==> config.mk <==
export PLATFORM = ihp-sg13g2
export DESIGN_NAME = pointer_move_ctrl_flat
export DESIGN_NICKNAME = d
export VERILOG_FILES = /design/src/rtl/pointer_move_ctrl_pkg.sv /design/src/rtl/pointer_move_ctrl_if.sv /design/src/rtl/axis_stepper.sv /design/src/rtl/btn_debounce.sv /design/src/rtl/pointer_move_ctrl.sv /design/src/flat_wrapper.sv
export SDC_FILE = /design/constraint.sdc
export NUM_CORES = 1
export LEC_CHECK = 0
export ABC_AREA = 1
export CORE_UTILIZATION = 55
export DETAILED_ROUTE_END_ITERATION = 8
export DONT_BUFFER_PORTS = 1
export PLACE_DENSITY = 0.74
export SYNTH_ARGS = -nofsm -noshare
export SYNTH_HDL_FRONTEND = slang
export SYNTH_SLANG_ARGS = --single-unit
==> constraint.sdc <==
create_clock -name clk -period 4.75 [get_ports clk]
set_clock_uncertainty 0.2 [all_clocks]
set_input_delay 0.95 -clock clk [delete_from_list [all_inputs] [get_ports clk]]
set_output_delay 0.95 -clock clk [all_outputs]
set_load 0.01 [all_outputs]
==> src/rtl/pointer_move_ctrl_pkg.sv <==
// pointer_move_ctrl_pkg: shared axis state, direction encoding and saturating step
package pointer_move_ctrl_pkg;

    typedef enum logic [1:0] {IDLE, DELAY, REPEAT} axis_state_t;

    typedef logic [1:0] dir_t;
    localparam dir_t DIR_NONE = 2'b00;
    localparam dir_t DIR_POS  = 2'b01;
    localparam dir_t DIR_NEG  = 2'b10;

    function automatic int sat_step(dir_t dir, int duty, int step, int lo, int hi);
        return (dir == DIR_POS) ? ((duty > hi - step) ? hi : duty + step) :
               (dir == DIR_NEG) ? ((duty < lo + step) ? lo : duty - step) : duty;
    endfunction

endpackage

==> src/rtl/pointer_move_ctrl_if.sv <==
// pointer_move_ctrl_if: raw buttons in, duty words and status flags out
interface pointer_move_ctrl_if #(parameter int DUTY_W = 6);
    logic              Bt_Up, Bt_Down, Bt_Left, Bt_Right;
    logic [DUTY_W-1:0] Duty_X, Duty_Y;
    logic              Upd_X, Upd_Y, Sat_X, Sat_Y;

    modport master (output Bt_Up, Bt_Down, Bt_Left, Bt_Right,
                    input  Duty_X, Duty_Y, Upd_X, Upd_Y, Sat_X, Sat_Y);
    modport slave  (input  Bt_Up, Bt_Down, Bt_Left, Bt_Right,
                    output Duty_X, Duty_Y, Upd_X, Upd_Y, Sat_X, Sat_Y);
endinterface

==> src/rtl/axis_stepper.sv <==
// axis_stepper: per-axis direction decode, step/auto-repeat FSM and saturating duty register
module axis_stepper
    import pointer_move_ctrl_pkg::*;
#(
    parameter int DUTY_W     = 6,
    parameter int STEP       = 4,
    parameter int DUTY_MIN   = 0,
    parameter int DUTY_MAX   = 60,
    parameter int DUTY_HOME  = 0,
    parameter int REPEAT_DLY = 25000000,
    parameter int REPEAT_CYC = 5000000
) (
    input  logic              clk,
    input  logic              reset,
    input  logic              plus,
    input  logic              minus,
    output logic [DUTY_W-1:0] duty,
    output logic              upd,
    output logic              sat
);
    localparam int TMR_W = $clog2((REPEAT_DLY > REPEAT_CYC ? REPEAT_DLY : REPEAT_CYC) + 1);
    localparam logic [TMR_W-1:0]  DLY_LD = TMR_W'(REPEAT_DLY - 1);
    localparam logic [TMR_W-1:0]  CYC_LD = TMR_W'(REPEAT_CYC - 1);
    localparam logic [DUTY_W-1:0] HOME   = DUTY_W'(DUTY_HOME);
    localparam logic [DUTY_W-1:0] LO     = DUTY_W'(DUTY_MIN);
    localparam logic [DUTY_W-1:0] HI     = DUTY_W'(DUTY_MAX);

    axis_state_t       state_q, state_d;
    dir_t              dir, dir_q, dir_d;
    logic [TMR_W-1:0]  timer_q, timer_d;
    logic [DUTY_W-1:0] duty_q, duty_d;
    logic              upd_q, upd_d, sat_q, sat_d, step;

    assign dir = (plus & ~minus) ? DIR_POS : (minus & ~plus) ? DIR_NEG : DIR_NONE;

    // DELAY and REPEAT differ only in which reload brought them there, so they share one arm
    always_comb begin
        state_d = state_q;
        timer_d = timer_q;
        step    = 1'b0;
        case (state_q)
            IDLE: if (dir != DIR_NONE) begin
                step    = 1'b1;
                timer_d = DLY_LD;
                state_d = DELAY;
            end
            default: if (dir == DIR_NONE) begin
                state_d = IDLE;
            end else if (dir != dir_q) begin
                step    = 1'b1;
                timer_d = DLY_LD;
                state_d = DELAY;
            end else if (timer_q == '0) begin
                step    = 1'b1;
                timer_d = CYC_LD;
                state_d = REPEAT;
            end else begin
                timer_d = timer_q - 1'b1;
            end
        endcase
        dir_d  = step ? dir : dir_q;
        duty_d = step ? DUTY_W'(sat_step(dir, int'(duty_q), STEP, DUTY_MIN, DUTY_MAX)) : duty_q;
        upd_d  = duty_d != duty_q;
        sat_d  = (duty_d == LO) || (duty_d == HI);
    end

    always_ff @(posedge clk or posedge reset) begin
        if (reset) begin
            state_q <= IDLE;
            dir_q   <= DIR_NONE;
            timer_q <= '0;
            duty_q  <= HOME;
            upd_q   <= 1'b0;
            sat_q   <= (HOME == LO) || (HOME == HI);
        end else begin
            state_q <= state_d;
            dir_q   <= dir_d;
            timer_q <= timer_d;
            duty_q  <= duty_d;
            upd_q   <= upd_d;
            sat_q   <= sat_d;
        end
    end

    assign duty = duty_q;
    assign upd  = upd_q;
    assign sat  = sat_q;
endmodule

==> src/rtl/btn_debounce.sv <==
// btn_debounce: 2-FF synchroniser plus stability counter for one raw button
module btn_debounce #(
    parameter int DEBOUNCE_CYC = 500000
) (
    input  logic clk,
    input  logic reset,
    input  logic btn,
    output logic level
);
    localparam int CNT_W = $clog2(DEBOUNCE_CYC + 1);

    logic [1:0]       sync_q, sync_d;
    logic [CNT_W-1:0] cnt_q, cnt_d;
    logic             level_q, level_d, done;

    assign done = (sync_q[1] != level_q) && (cnt_q == CNT_W'(DEBOUNCE_CYC - 1));

    always_comb begin
        sync_d  = {sync_q[0], btn};
        level_d = done ? sync_q[1] : level_q;
        cnt_d   = (sync_q[1] == level_q || done) ? '0 : cnt_q + 1'b1;
    end

    always_ff @(posedge clk or posedge reset) begin
        if (reset) begin
            sync_q  <= '0;
            cnt_q   <= '0;
            level_q <= 1'b0;
        end else begin
            sync_q  <= sync_d;
            cnt_q   <= cnt_d;
            level_q <= level_d;
        end
    end

    assign level = level_q;
endmodule

==> src/rtl/pointer_move_ctrl.sv <==
// pointer_move_ctrl: four debounced buttons driving independent X/Y saturating duty steppers
module pointer_move_ctrl #(
    parameter int DUTY_W       = 6,
    parameter int STEP         = 4,
    parameter int DUTY_MIN     = 0,
    parameter int DUTY_MAX     = 60,
    parameter int DUTY_HOME    = 0,
    parameter int DEBOUNCE_CYC = 500000,
    parameter int REPEAT_DLY   = 25000000,
    parameter int REPEAT_CYC   = 5000000
) (
    input logic                clk,
    input logic                reset,
    pointer_move_ctrl_if.slave bus
);
    logic [3:0] raw, lvl;

    assign raw = {bus.Bt_Right, bus.Bt_Left, bus.Bt_Down, bus.Bt_Up};

    for (genvar i = 0; i < 4; i++) begin : g_db
        btn_debounce #(.DEBOUNCE_CYC(DEBOUNCE_CYC)) u_db (
            .clk(clk), .reset(reset), .btn(raw[i]), .level(lvl[i])
        );
    end

    axis_stepper #(
        .DUTY_W(DUTY_W), .STEP(STEP), .DUTY_MIN(DUTY_MIN), .DUTY_MAX(DUTY_MAX),
        .DUTY_HOME(DUTY_HOME), .REPEAT_DLY(REPEAT_DLY), .REPEAT_CYC(REPEAT_CYC)
    ) u_x (
        .clk(clk), .reset(reset), .plus(lvl[3]), .minus(lvl[2]),
        .duty(bus.Duty_X), .upd(bus.Upd_X), .sat(bus.Sat_X)
    );

    axis_stepper #(
        .DUTY_W(DUTY_W), .STEP(STEP), .DUTY_MIN(DUTY_MIN), .DUTY_MAX(DUTY_MAX),
        .DUTY_HOME(DUTY_HOME), .REPEAT_DLY(REPEAT_DLY), .REPEAT_CYC(REPEAT_CYC)
    ) u_y (
        .clk(clk), .reset(reset), .plus(lvl[0]), .minus(lvl[1]),
        .duty(bus.Duty_Y), .upd(bus.Upd_Y), .sat(bus.Sat_Y)
    );
endmodule

==> src/flat_wrapper.sv <==
// flat-port wrapper written by rule: the top's interface ports become plain ports
module pointer_move_ctrl_flat 
#(
    parameter int DUTY_W       = 6,
    parameter int STEP         = 4,
    parameter int DUTY_MIN     = 0,
    parameter int DUTY_MAX     = 60,
    parameter int DUTY_HOME    = 0,
    parameter int DEBOUNCE_CYC = 500000,
    parameter int REPEAT_DLY   = 25000000,
    parameter int REPEAT_CYC   = 5000000
)
  (clk, reset, bus_Bt_Up, bus_Bt_Down, bus_Bt_Left, bus_Bt_Right, bus_Duty_X, bus_Duty_Y, bus_Upd_X, bus_Upd_Y, bus_Sat_X, bus_Sat_Y);
  pointer_move_ctrl_if #(.DUTY_W(DUTY_W)) bus_i ();
  input logic clk;
  input logic reset;
  input wire logic [$bits(bus_i.Bt_Up)-1:0] bus_Bt_Up;
  input wire logic [$bits(bus_i.Bt_Down)-1:0] bus_Bt_Down;
  input wire logic [$bits(bus_i.Bt_Left)-1:0] bus_Bt_Left;
  input wire logic [$bits(bus_i.Bt_Right)-1:0] bus_Bt_Right;
  output wire logic [$bits(bus_i.Duty_X)-1:0] bus_Duty_X;
  output wire logic [$bits(bus_i.Duty_Y)-1:0] bus_Duty_Y;
  output wire logic [$bits(bus_i.Upd_X)-1:0] bus_Upd_X;
  output wire logic [$bits(bus_i.Upd_Y)-1:0] bus_Upd_Y;
  output wire logic [$bits(bus_i.Sat_X)-1:0] bus_Sat_X;
  output wire logic [$bits(bus_i.Sat_Y)-1:0] bus_Sat_Y;
  assign bus_i.Bt_Up = bus_Bt_Up;
  assign bus_i.Bt_Down = bus_Bt_Down;
  assign bus_i.Bt_Left = bus_Bt_Left;
  assign bus_i.Bt_Right = bus_Bt_Right;
  assign bus_Duty_X = bus_i.Duty_X;
  assign bus_Duty_Y = bus_i.Duty_Y;
  assign bus_Upd_X = bus_i.Upd_X;
  assign bus_Upd_Y = bus_i.Upd_Y;
  assign bus_Sat_X = bus_i.Sat_X;
  assign bus_Sat_Y = bus_i.Sat_Y;
  pointer_move_ctrl #(.DUTY_W(DUTY_W), .STEP(STEP), .DUTY_MIN(DUTY_MIN), .DUTY_MAX(DUTY_MAX), .DUTY_HOME(DUTY_HOME), .DEBOUNCE_CYC(DEBOUNCE_CYC), .REPEAT_DLY(REPEAT_DLY), .REPEAT_CYC(REPEAT_CYC)) u_core (.clk(clk), .reset(reset), .bus(bus_i));
endmodule
==> out/results.tsv, run 1 <==
stage	metric	value	unit
outcome	status	finished, violations left	
outcome	failing checks	hold timing, fanout limit	
floorplan	Die ar.	0.0388	sq mm
clocking	Clock transition at path regs	30	ps
drt	Metal3 WL	9530	um
synthesis	Mean Syn Cell Area	15.2	sq um
power_and_ir_drop	Comb power frac	0.011	
synthesis	Yosys top cell by area	dfrbpq_1	
timing	final worst path period share	0.504	
place	GPL Wtd Cong	0.478	
power_and_ir_drop	LEAKAGE	684	nW
timing	final hold violations	1	
drt	Antenna Violating Nets Remaining	0	
floorplan	Die Ht	197	um
place	placed cell area	0.0146	sq mm
clocking	CTS max path bufs	3	
worst_setup_path	R2R Setup Slk	2350	ps
timing	RSZ-0062 raised after global routing	no	
worst_hold_path	worst hold path class	reg -> reg	
worst_setup_path	critical path arrival	2450	ps
drt	Metal4 wire len	236	um
clocking	clock sinks	162	
timing	setup violators final	0	
worst_setup_path	CP Buf/Inv Count	3	
global_routing	vias in the first global route	6213	
place	Placed Cells	974	
clocking	Clock Latency Late Sink	370	ps
synthesis	synth top area cells	dfrbpq_1 (55%), nor2_1 (7.1%), nand2_1 (6.7%)	
flow_run	MaxCap Viol Count	0	
power_and_ir_drop	total internal power	2.86	mW
global_routing	Total Routing Usage GR	0.0756	
cells_and_area	final std cells w/o fill	1026	
cells_and_area	most common cell after layout, fill and taps aside	dfrbpq_1	
drt	routed len/inst	20.7	um
clocking	H-tree depth	5	
floorplan	FP Rows	42	
clocking	CTS tree	done	
timing	Slew Viols, Final	0	
synthesis	Yosys reg bits	162	
cells_and_area	final net count	1032	
cells_and_area	most frequent cells in the layout	dfrbpq_1 (162), inv_1 (157), nor2_1 (141), nand2_1 (133), nor3_1 (80)	
global_routing	largest net degree at the start of global routing	17	
synthesis	Netlist cell types	32	
worst_setup_path	Critical Path RT	4800	ps
drt	number of DRC markers in iteration 0	306	
floorplan	Tap Count	0	
power_and_ir_drop	Power Density	207	mW/mm^2
synthesis	Yosys Warn Count	1	
clocking	clock root cell	buf_8	
timing	Final Worst Setup Slack	2350	ps
floorplan	Die Wd	197	um
worst_setup_path	WS Path Type	reg -> reg	
power_and_ir_drop	Switching Power	0.475	mW
timing	TNS Setup	0	ps
drt	# DRC	0	
cells_and_area	area delta synth->final	11.8	%
cells_and_area	layout cell share with drive strength beyond 1	0.0897	
clocking	total CTS buffers	49	
drt	vias per inst	6.02	
place	hpwl dp	15500	um
floorplan	core footprint	0.0256	sq mm
timing	min Tclk post-route	2400	ps
synthesis	Seq/Total Area, Yosys	0.551	
cells_and_area	post-route cell area	0.0161	sq mm
worst_setup_path	worst-path cell chain	nor3_1, nand2b_1, nor4_1, nand2_1, inv_1, nand3_1, a21oi_1, buf_1, nand2_1, nand2_1, inv_1, nor2_1, nand2_1, nand2_1, nand3_1	
worst_setup_path	CP top delay family	simple AND/OR/NAND/NOR gates	
drt	wl on Metal2	11400	um
clocking	post-CTS sizing	0	
cells_and_area	n_diodes	0	
worst_setup_path	crit path max fanout	8	
power_and_ir_drop	Power, Total	3.34	mW
timing	Max Freq	417	MHz
timing	Hold WS	-4.78	ps
synthesis	cell count after synthesis	948	
drt	Vias	6177	
worst_setup_path	CP max-delay cell	nand3_1	
worst_setup_path	crit path capture type	register	
synthesis	Mapped Area	0.0144	sq mm
synthesis	Synth Net Count	954	
worst_setup_path	Critical Path Max Stage Delay	300	ps
worst_setup_path	most used cell, CP	nand2_1	
global_routing	Overflow after GRT	0	
timing	worst-margin pin slew	393	ps
floorplan	I/O pin count	22	
power_and_ir_drop	VDD IR max	5.50	mV
place	Port Buffers	0	
power_and_ir_drop	Clk pwr share	0.432	
power_and_ir_drop	Sequential Power Share	0.557	
place	pre-CTS WS	2380	ps
worst_setup_path	Startpoint Class	register	
global_routing	global-route wire length before repair	35600	um
cells_and_area	Fillers	1310	
clocking	# Post-CTS Setup Buffers	0	
floorplan	Initial Util	0.563	
global_routing	initial antenna violation count	0	
power_and_ir_drop	Switching Share	0.142	
timing	relative slew slack	0.843	
synthesis	Synth top area share	0.551	
drt	first drt pass iteration count	4	
drt	Total Wirelength	21200	um
timing	pins over their fanout limit	1	
-- cells in the mapped netlist --
library cell	instances
a21o_1	5
a21oi_1	33
a221oi_1	7
a22oi_1	5
and2_1	1
buf_1	11
buf_2	1
buf_4	3
dfrbpq_1	162
inv_1	155
inv_2	1
mux2_1	2
nand2_1	133
nand2_2	14
nand2b_1	7
nand2b_2	1
nand3_1	47
nand3b_1	6
nand4_1	8
nor2_1	141
nor2_2	5
nor2b_1	12
nor2b_2	8
nor3_1	80
nor3_2	11
nor4_1	18
nor4_2	3
o21ai_1	53
or2_1	2
or3_1	1
xnor2_1	7
xor2_1	5
-- through the flow --
step,hold WS [ps],utilization
4_1_cts,1.41,0.629
5_1_grt,3.28,0.629
6_report,-4.78,0.629
3_5_place_dp,-7.43,0.569
2_1_floorplan,-16.4,-
3_3_place_gp,-4.93,0.569
-- repair_timing --
item,in CTS,in global routing
hold buffers,1,0
endpoints found under the setup margin,0,0
endpoints found under the hold margin,1,0
-- layout make-up --
type	instances	area [sq um]	share of cell area
Inverter	156	851	0.0528
Multi-Input combinational cell	615	5490	0.341
Clock inverter	2	10.9	0.000676
Sequential cell	162	7940	0.493
Clock buffer	49	1500	0.0934
Timing Repair Buffer	42	314	0.0195
-- cells by family after synthesis --
kind of cell / after synthesis / synth area share
flip-flops: 162 / 0.551
XOR/XNOR: 12 / 0.0121
buffers and inverters: 171 / 0.0682
AND/OR/NAND/NOR: 498 / 0.297
multiplexers: 2 / 0.00252
AO/OA/AOI/OAI: 103 / 0.0694
-- final timing paths --
path | start | to | cells past startpoint
worst max-delay path | u_core.u_x.timer_q[1] | u_core.u_x.sat | 15
min in group asynchronous | reset | u_core.u_y.timer_q[23] | 1
max in group asynchronous | reset | u_core.u_x.duty[4] | 5
worst min-delay path | u_core.g_db[3].u_db.sync_q[0] | u_core.g_db[3].u_db.sync_q[1] | 0
worst min register to register | u_core.g_db[3].u_db.sync_q[0] | u_core.g_db[3].u_db.sync_q[1] | 0
worst max register to register | u_core.u_x.timer_q[1] | u_core.u_x.sat | 15
-- metal layers --
| metal | share of wire | track usage |
|---|---|---|
| Metal5 | 0 | 0 |
| Metal4 | 0.011 | 0 |
| Metal3 | 0.45 | 0.123 |
| Metal2 | 0.54 | 0.186 |
-- worst register-to-register path, stage delays in order, from the launching register on --
cell and delay, ps:
dfrbpq_1 180, nor3_1 100, nand2b_1 110, nor4_1 250, nand2_1 120, inv_1 90, nand3_1 300, a21oi_1 300
buf_1 230, nand2_1 80, nand2_1 50, inv_1 50, nor2_1 60, nand2_1 60, nand2_1 40, nand3_1 50
-- power groups by stage --
stage	Combinational (mW)	Sequential, mW	Clock (mW)
final	0.0369	1.86	1.44
after detailed placement	0.0370	1.87	0
after global placement	0.0362	1.87	0
after floorplan	0.0244	1.89	0
after global routing	0.0418	1.86	1.53
after CTS	0.0377	1.86	1.46
-- sequential cells by signal, indices dropped and copies added (netlist names) --
name / flops
u_core.u_y.upd: 1
u_core.u_x.dir_q: 2
u_core.u_y.state_q: 2
u_core.g_db.u_db.cnt_q: 76
u_core.u_y.duty: 6
u_core.g_db.u_db.level: 4
u_core.u_x.state_q: 2
u_core.g_db.u_db.sync_q: 8
u_core.u_y.timer_q: 25
u_core.u_x.upd: 1
u_core.u_x.sat: 1
u_core.u_x.timer_q: 25
u_core.u_x.duty: 6
u_core.u_y.sat: 1
u_core.u_y.dir_q: 2
Power figures use the tool's default switching activity.
==> run 2: changes to the inputs <==
==> constraint.sdc (replaced) <==
create_clock -name clk -period 2.4 [get_ports clk]
set_clock_uncertainty 0.2 [all_clocks]
set_input_delay 0.48 -clock clk [delete_from_list [all_inputs] [get_ports clk]]
set_output_delay 0.48 -clock clk [all_outputs]
set_load 0.01 [all_outputs]
==> run 2 against run 1 <==
Net effect: the flow finishes with violations (fanout limit); final area grew 0.95%; die area is the same; via count is 0.49% higher; hold slack gained 19 ps; clock power increased by 96%; total power increased by 97%; non-clock buffer count increased by 13; core utilization rose by 0.60 points; setup slack worse by 2000 ps; routed wire length fell by 3.0%; sequential cell count unchanged.
==> out/results.tsv, run 2 (synthesis results as in run 1) <==
stage	metric	value	unit	change
drt	first drt pass iteration count	5		+1
clocking	Clock transition at path regs	30	ps	about the same
drt	Total Wirelength	20600	um	-3.0%
drt	number of DRC markers in iteration 0	402		+31%
timing	Final Worst Setup Slack	331	ps	-2020 ps
floorplan	FP Rows	42		unchanged
global_routing	vias in the first global route	6251		+0.61%
floorplan	Die Ht	197	um	unchanged
floorplan	I/O pin count	22		unchanged
drt	vias per inst	5.97		-0.77%
place	pre-CTS WS	324	ps	-2060 ps
timing	relative slew slack	0.860		+0.0170
outcome	failing checks	fanout limit		
cells_and_area	final std cells w/o fill	1039		+1.3%
floorplan	Die Wd	197	um	unchanged
timing	Hold WS	14.2	ps	+19.0 ps
power_and_ir_drop	Power, Total	6.58	mW	+97%
drt	Vias	6207		+0.49%
clocking	H-tree depth	5		unchanged
cells_and_area	n_diodes	0		unchanged
global_routing	largest net degree at the start of global routing	17		unchanged
drt	routed len/inst	19.8	um	-4.2%
cells_and_area	largest register by flop count	u_core.g_db.u_db.cnt_q		
clocking	total CTS buffers	49		unchanged
clocking	# Post-CTS Setup Buffers	0		unchanged
global_routing	Overflow after GRT	0		unchanged
place	hpwl dp	15300	um	-1.2%
floorplan	core footprint	0.0256	sq mm	unchanged
timing	Max Freq	483	MHz	+16%
worst_hold_path	worst hold path class	reg -> reg		
cells_and_area	most common cell after layout, fill and taps aside	dfrbpq_1		
cells_and_area	Finished Core Util	0.635		+0.00595
floorplan	Die ar.	0.0388	sq mm	unchanged
timing	final hold violations	0		-1
worst_setup_path	critical path arrival	2120	ps	-330 ps
cells_and_area	area delta synth->final	12.8	%	
cells_and_area	layout cell share with drive strength beyond 1	0.0905		+0.000803
flow_run	MaxCap Viol Count	0		unchanged
place	Placed Cells	981		+0.72%
worst_setup_path	Critical Path RT	2450	ps	-2350 ps
floorplan	Tap Count	0		unchanged
power_and_ir_drop	VDD IR max	12.4	mV	+130%
clocking	clock sinks	162		unchanged
clocking	CTS max path bufs	3		unchanged
cells_and_area	max FFs per register	76		unchanged
global_routing	global-route wire length before repair	35100	um	-1.2%
cells_and_area	final net count	1045		+1.3%
cells_and_area	most frequent cells in the layout	dfrbpq_1 (162), inv_1 (156), nor2_1 (141), nand2_1 (133), nor3_1 (80)		
timing	Slew Viols, Final	0		unchanged
drt	# DRC	0		unchanged
timing	final worst path period share	0.862		+0.358
outcome	status	finished, violations left		
clocking	CTS tree	done		
global_routing	Total Routing Usage GR	0.0746		-0.00100
timing	RSZ-0062 raised after global routing	no		
floorplan	Initial Util	0.563		unchanged
global_routing	initial antenna violation count	0		unchanged
worst_setup_path	Startpoint Class	register		
worst_setup_path	R2R depth	15		unchanged
power_and_ir_drop	LEAKAGE	686	nW	+0.25%
timing	pins over their fanout limit	1		unchanged
power_and_ir_drop	Power Density	405	mW/mm^2	+95%
clocking	Clock Latency Late Sink	370	ps	about the same
timing	TNS Setup	0	ps	unchanged
worst_setup_path	crit path max fanout	7		-1
drt	Antenna Violating Nets Remaining	0		unchanged
timing	min Tclk post-route	2070	ps	-327 ps
place	Port Buffers	0		unchanged
worst_hold_path	Worst Hold Path Cells	0		unchanged
cells_and_area	post-route cell area	0.0163	sq mm	+0.95%
clocking	clock root cell	buf_8		
worst_setup_path	WS Path Type	reg -> reg		
worst_setup_path	crit path capture type	register		
place	placed cell area	0.0146	sq mm	+0.37%
timing	setup violators final	0		unchanged
timing	worst-margin pin slew	350	ps	-42.7 ps
place	GPL Wtd Cong	0.477		-0.27%
cells_and_area	largest registers	u_core.g_db.u_db.cnt_q: 76 flops, u_core.u_x.timer_q: 25 flops, u_core.u_y.timer_q: 25 flops		
-- run 2: worst max-delay path, stage by stage, from the launching register on --
cell	delay, ps
dfrbpq_1	200
nor3_1	120
inv_1	80
nor2_1	70
nand4_1	150
nor3_2	150
nand3_1	240
nand2_2	100
nand2_1	160
buf_1	170
nand2_1	50
nand2_1	70
inv_1	40
nand2_1	60
nand2_1	40
nand3_1	50
-- run 2: what timing repair did --
action                    4_1_cts  5_1_grt
resized for setup               0        0
hold endpoints to repair        7        0
hold buffers                    7        0
-- run 2: metal layers --
metal | part of all wire | routed length [um] | GRT usage
Metal3 | 0.46 | 9520 | 0.126
Metal2 | 0.51 | 10600 | 0.178
Metal5 | 0.00039 | 8 | 0
Metal4 | 0.022 | 458 | 0
-- run 2: final cells by class --
class / count / area, sq um
timing repair buffer: 55 / 464
fill: 1255 / 9350
sequential: 162 / 7940
multi-input combinational: 615 / 5490
clock buffer: 49 / 1500
clock inverter: 2 / 10.9
inverter: 156 / 853
-- run 2: final timing paths --
check | start | endpoint | slack (ps)
min in group asynchronous | reset | u_core.g_db[0].u_db.cnt_q[5] | 260
max in group asynchronous | reset | u_core.u_x.timer_q[18] | 1230
max reg2reg | u_core.u_y.timer_q[0] | u_core.u_y.sat | 330
min reg2reg | u_core.g_db[2].u_db.sync_q[0] | u_core.g_db[2].u_db.sync_q[1] | 10
max | u_core.u_y.timer_q[0] | u_core.u_y.sat | 330
min | u_core.g_db[2].u_db.sync_q[0] | u_core.g_db[2].u_db.sync_q[1] | 10
-- run 2: power by group --
| group | switching, mW | internal, mW | total, mW |
|---|---|---|---|
| Combinational | 0.0549 | 0.0237 | 0.0786 |
| Sequential | 0.00797 | 3.67 | 3.68 |
| Clock | 0.843 | 1.98 | 2.82 |
| Total | 0.906 | 5.67 | 6.58 |
==> run 3: changes to the inputs <==
--- a/config.mk
+++ b/config.mk
@@ -7,6 +7,7 @@
 export LEC_CHECK = 0
 export ABC_AREA = 1
 export CORE_UTILIZATION = 55
+export CTS_BUF_LIST = sg13g2_buf_8
 export DETAILED_ROUTE_END_ITERATION = 8
 export DONT_BUFFER_PORTS = 1
 export PLACE_DENSITY = 0.74
==> run 3 against run 2 <==
Net effect: the run still ends with fanout limit unresolved; clock-buffer cell count is the same; final area shrank 2.1%; critical path depth is the same; sequential cell count is the same; via count is essentially flat.
==> out/results.tsv, run 3 (synthesis results as in run 1) <==
stage	metric	value	unit	change
outcome	status	finished, violations left		
outcome	failing checks	fanout limit		
global_routing	Total Routing Usage GR	0.0744		-0.000201
drt	# DRC	0		unchanged
floorplan	Die Ht	197	um	unchanged
global_routing	vias in the first global route	6270		+0.30%
worst_setup_path	Startpoint Class	register		
global_routing	global-route wire length before repair	35100	um	about the same
global_routing	largest net degree at the start of global routing	17		unchanged
power_and_ir_drop	Switching Share	0.139		+0.000919
clocking	Clock transition at path regs	30	ps	about the same
power_and_ir_drop	LEAKAGE	695	nW	+1.3%
floorplan	Tap Count	0		unchanged
worst_setup_path	WS Path Type	reg -> reg		
drt	routed len/inst	19.9	um	+0.42%
power_and_ir_drop	Switching Power	0.835	mW	-7.8%
cells_and_area	layout cell share with drive strength beyond 1	0.0905		unchanged
cells_and_area	most frequent cells in the layout	dfrbpq_1 (162), inv_1 (156), nor2_1 (141), nand2_1 (133), nor3_1 (80)		
floorplan	I/O pin count	22		unchanged
drt	vias per inst	5.98		about the same
clocking	CTS tree	done		
timing	Max Freq	485	MHz	+0.24%
cells_and_area	max FFs per register	76		unchanged
timing	Final Worst Setup Slack	336	ps	+5.04 ps
floorplan	Die Wd	197	um	unchanged
timing	pins over their fanout limit	1		unchanged
power_and_ir_drop	Power Density	379	mW/mm^2	-6.4%
timing	Slew Viols, Final	0		unchanged
worst_hold_path	worst hold path class	reg -> reg		
worst_hold_path	worst min-delay path startpoint	u_core.g_db[2].u_db.sync_q[0]		
cells_and_area	most common cell after layout, fill and taps aside	dfrbpq_1		
worst_setup_path	critical path arrival	2050	ps	-70 ps
cells_and_area	area delta synth->final	10.4	%	
place	Port Buffers	0		unchanged
floorplan	core footprint	0.0256	sq mm	unchanged
drt	Total Wirelength	20700	um	+0.42%
drt	Antenna Violating Nets Remaining	0		unchanged
clocking	H-tree depth	5		unchanged
flow_run	MaxCap Viol Count	0		unchanged
worst_setup_path	crit path max fanout	7		unchanged
clocking	clock root cell	buf_8		
floorplan	Die ar.	0.0388	sq mm	unchanged
worst_setup_path	R2R depth	15		unchanged
timing	worst-margin pin slew	358	ps	+7.79 ps
clocking	clock sinks	162		unchanged
timing	setup violators final	0		unchanged
worst_setup_path	Critical Path RT	2380	ps	-70 ps
worst_hold_path	Worst Hold Path Cells	0		unchanged
cells_and_area	largest register by flop count	u_core.g_db.u_db.cnt_q		
worst_setup_path	RR Endpoint	u_core.u_y.sat		
global_routing	Overflow after GRT	0		unchanged
worst_setup_path	crit path capture type	register		
clocking	total CTS buffers	49		unchanged
power_and_ir_drop	Comb power frac	0.013		about the same
timing	TNS Setup	0	ps	unchanged
floorplan	FP Rows	42		unchanged
place	GPL Wtd Cong	0.477		unchanged
power_and_ir_drop	Clk pwr share	0.376		-0.053
drt	Vias	6212		+0.081%
cells_and_area	final net count	1045		unchanged
timing	RSZ-0062 raised after global routing	no		
timing	min Tclk post-route	2060	ps	-5.04 ps
clocking	Clock Latency Late Sink	300	ps	-70 ps
timing	final hold violations	0		unchanged
place	hpwl dp	15300	um	unchanged
timing	final worst path period share	0.860		-0.00210
drt	number of DRC markers in iteration 0	372		-7.5%
clocking	CTS max path bufs	3		unchanged
timing	relative slew slack	0.857		-0.00311
worst_setup_path	R2R Setup Slk	340	ps	about the same
power_and_ir_drop	total internal power	5.19	mW	-8.5%
floorplan	Initial Util	0.563		unchanged
worst_hold_path	Hold EP	u_core.g_db[2].u_db.sync_q[1]		
cells_and_area	largest registers	u_core.g_db.u_db.cnt_q: 76 flops, u_core.u_x.timer_q: 25 flops, u_core.u_y.timer_q: 25 flops		
worst_setup_path	Worst R2R Start	u_core.u_y.timer_q[0]		
clocking	# Post-CTS Setup Buffers	0		unchanged
power_and_ir_drop	VDD IR max	16.5	mV	+32%
drt	first drt pass iteration count	4		-1
cells_and_area	n_diodes	0		unchanged
place	pre-CTS WS	324	ps	unchanged
power_and_ir_drop	Sequential Power Share	0.611		+0.051
global_routing	initial antenna violation count	0		unchanged
run 3: cell types whose count changed in the layout (fill, tap and decap cells not counted):
| cell | change |
|---|---|
| buf_16 | -16 |
| buf_8 | +16 |
run 3: layout make-up:
cell class,count,area (sq um)
fill,1288,9690
sequential,162,7940
multi-input combinational,615,5490
clock buffer,49,1160
inverter,156,853
timing repair buffer,55,464
clock inverter,2,10.9
run 3: worst max-delay path by stage:
| stage | depth (start not counted) | slack (ps) | from | to |
|---|---|---|---|---|
| 2_1_floorplan | 1 | 110 | reset | u_core.g_db[0].u_db.cnt_q[0] |
| 3_3_place_gp | 12 | 320 | u_core.u_x.timer_q[1] | u_core.u_x.sat |
| 3_5_place_dp | 12 | 320 | u_core.u_x.timer_q[1] | u_core.u_x.sat |
| 4_1_cts | 12 | 320 | u_core.u_x.timer_q[1] | u_core.u_x.sat |
| 5_1_grt | 14 | 60 | u_core.u_x.timer_q[1] | u_core.u_x.sat |
| 6_report | 15 | 340 | u_core.u_y.timer_q[0] | u_core.u_y.sat |
run 3: critical path: stages (launching register included):
cell and delay (ps):
dfrbpq_1 200, nor3_1 120, inv_1 80, nor2_1 70
nand4_1 150, nor3_2 150, nand3_1 240, nand2_2 100
nand2_1 160, buf_1 170, nand2_1 50, nand2_1 70
inv_1 40, nand2_1 60, nand2_1 40, nand3_1 50
run 3: power by group through the flow:
stage | registers [mW] | clock network, mW | logic, mW
floorplan | 3.72 | 0 | 0.0483
global placement | 3.71 | 0 | 0.0731
detailed placement | 3.71 | 0 | 0.0733
CTS | 3.68 | 2.30 | 0.0805
global route | 3.68 | 2.43 | 0.0892
finish | 3.68 | 2.27 | 0.0787
run 3: repair_timing:
item | CTS | global route
hold buffers | 7 | 0
setup endpoints to repair | 0 | 0
endpoints found under the hold margin | 7 | 0
resized for setup | 0 | 0
run 3: layer usage:
metal,part of all wire,up-vias,wire [um],track usage
Metal5,0,-,0,0
Metal4,0.021,0,428,0
Metal3,0.46,84,9520,0.126
Metal2,0.52,2742,10700,0.177
Metal1,-,3386,-,-
run 3: per-stage QoR:
stage               total power [mW]   util  hold WS, ps  cells  area (sq um)
floorplan                       3.76      -        -16.4    948         14400
global placement                3.78  0.571        -16.1    981         14600
detailed placement              3.78  0.571        -15.8    981         14600
CTS                             6.06  0.621         26.8   1039         15900
global route                    6.20  0.621         37.7   1039         15900
finish                          6.03  0.621         18.6   1039         15900
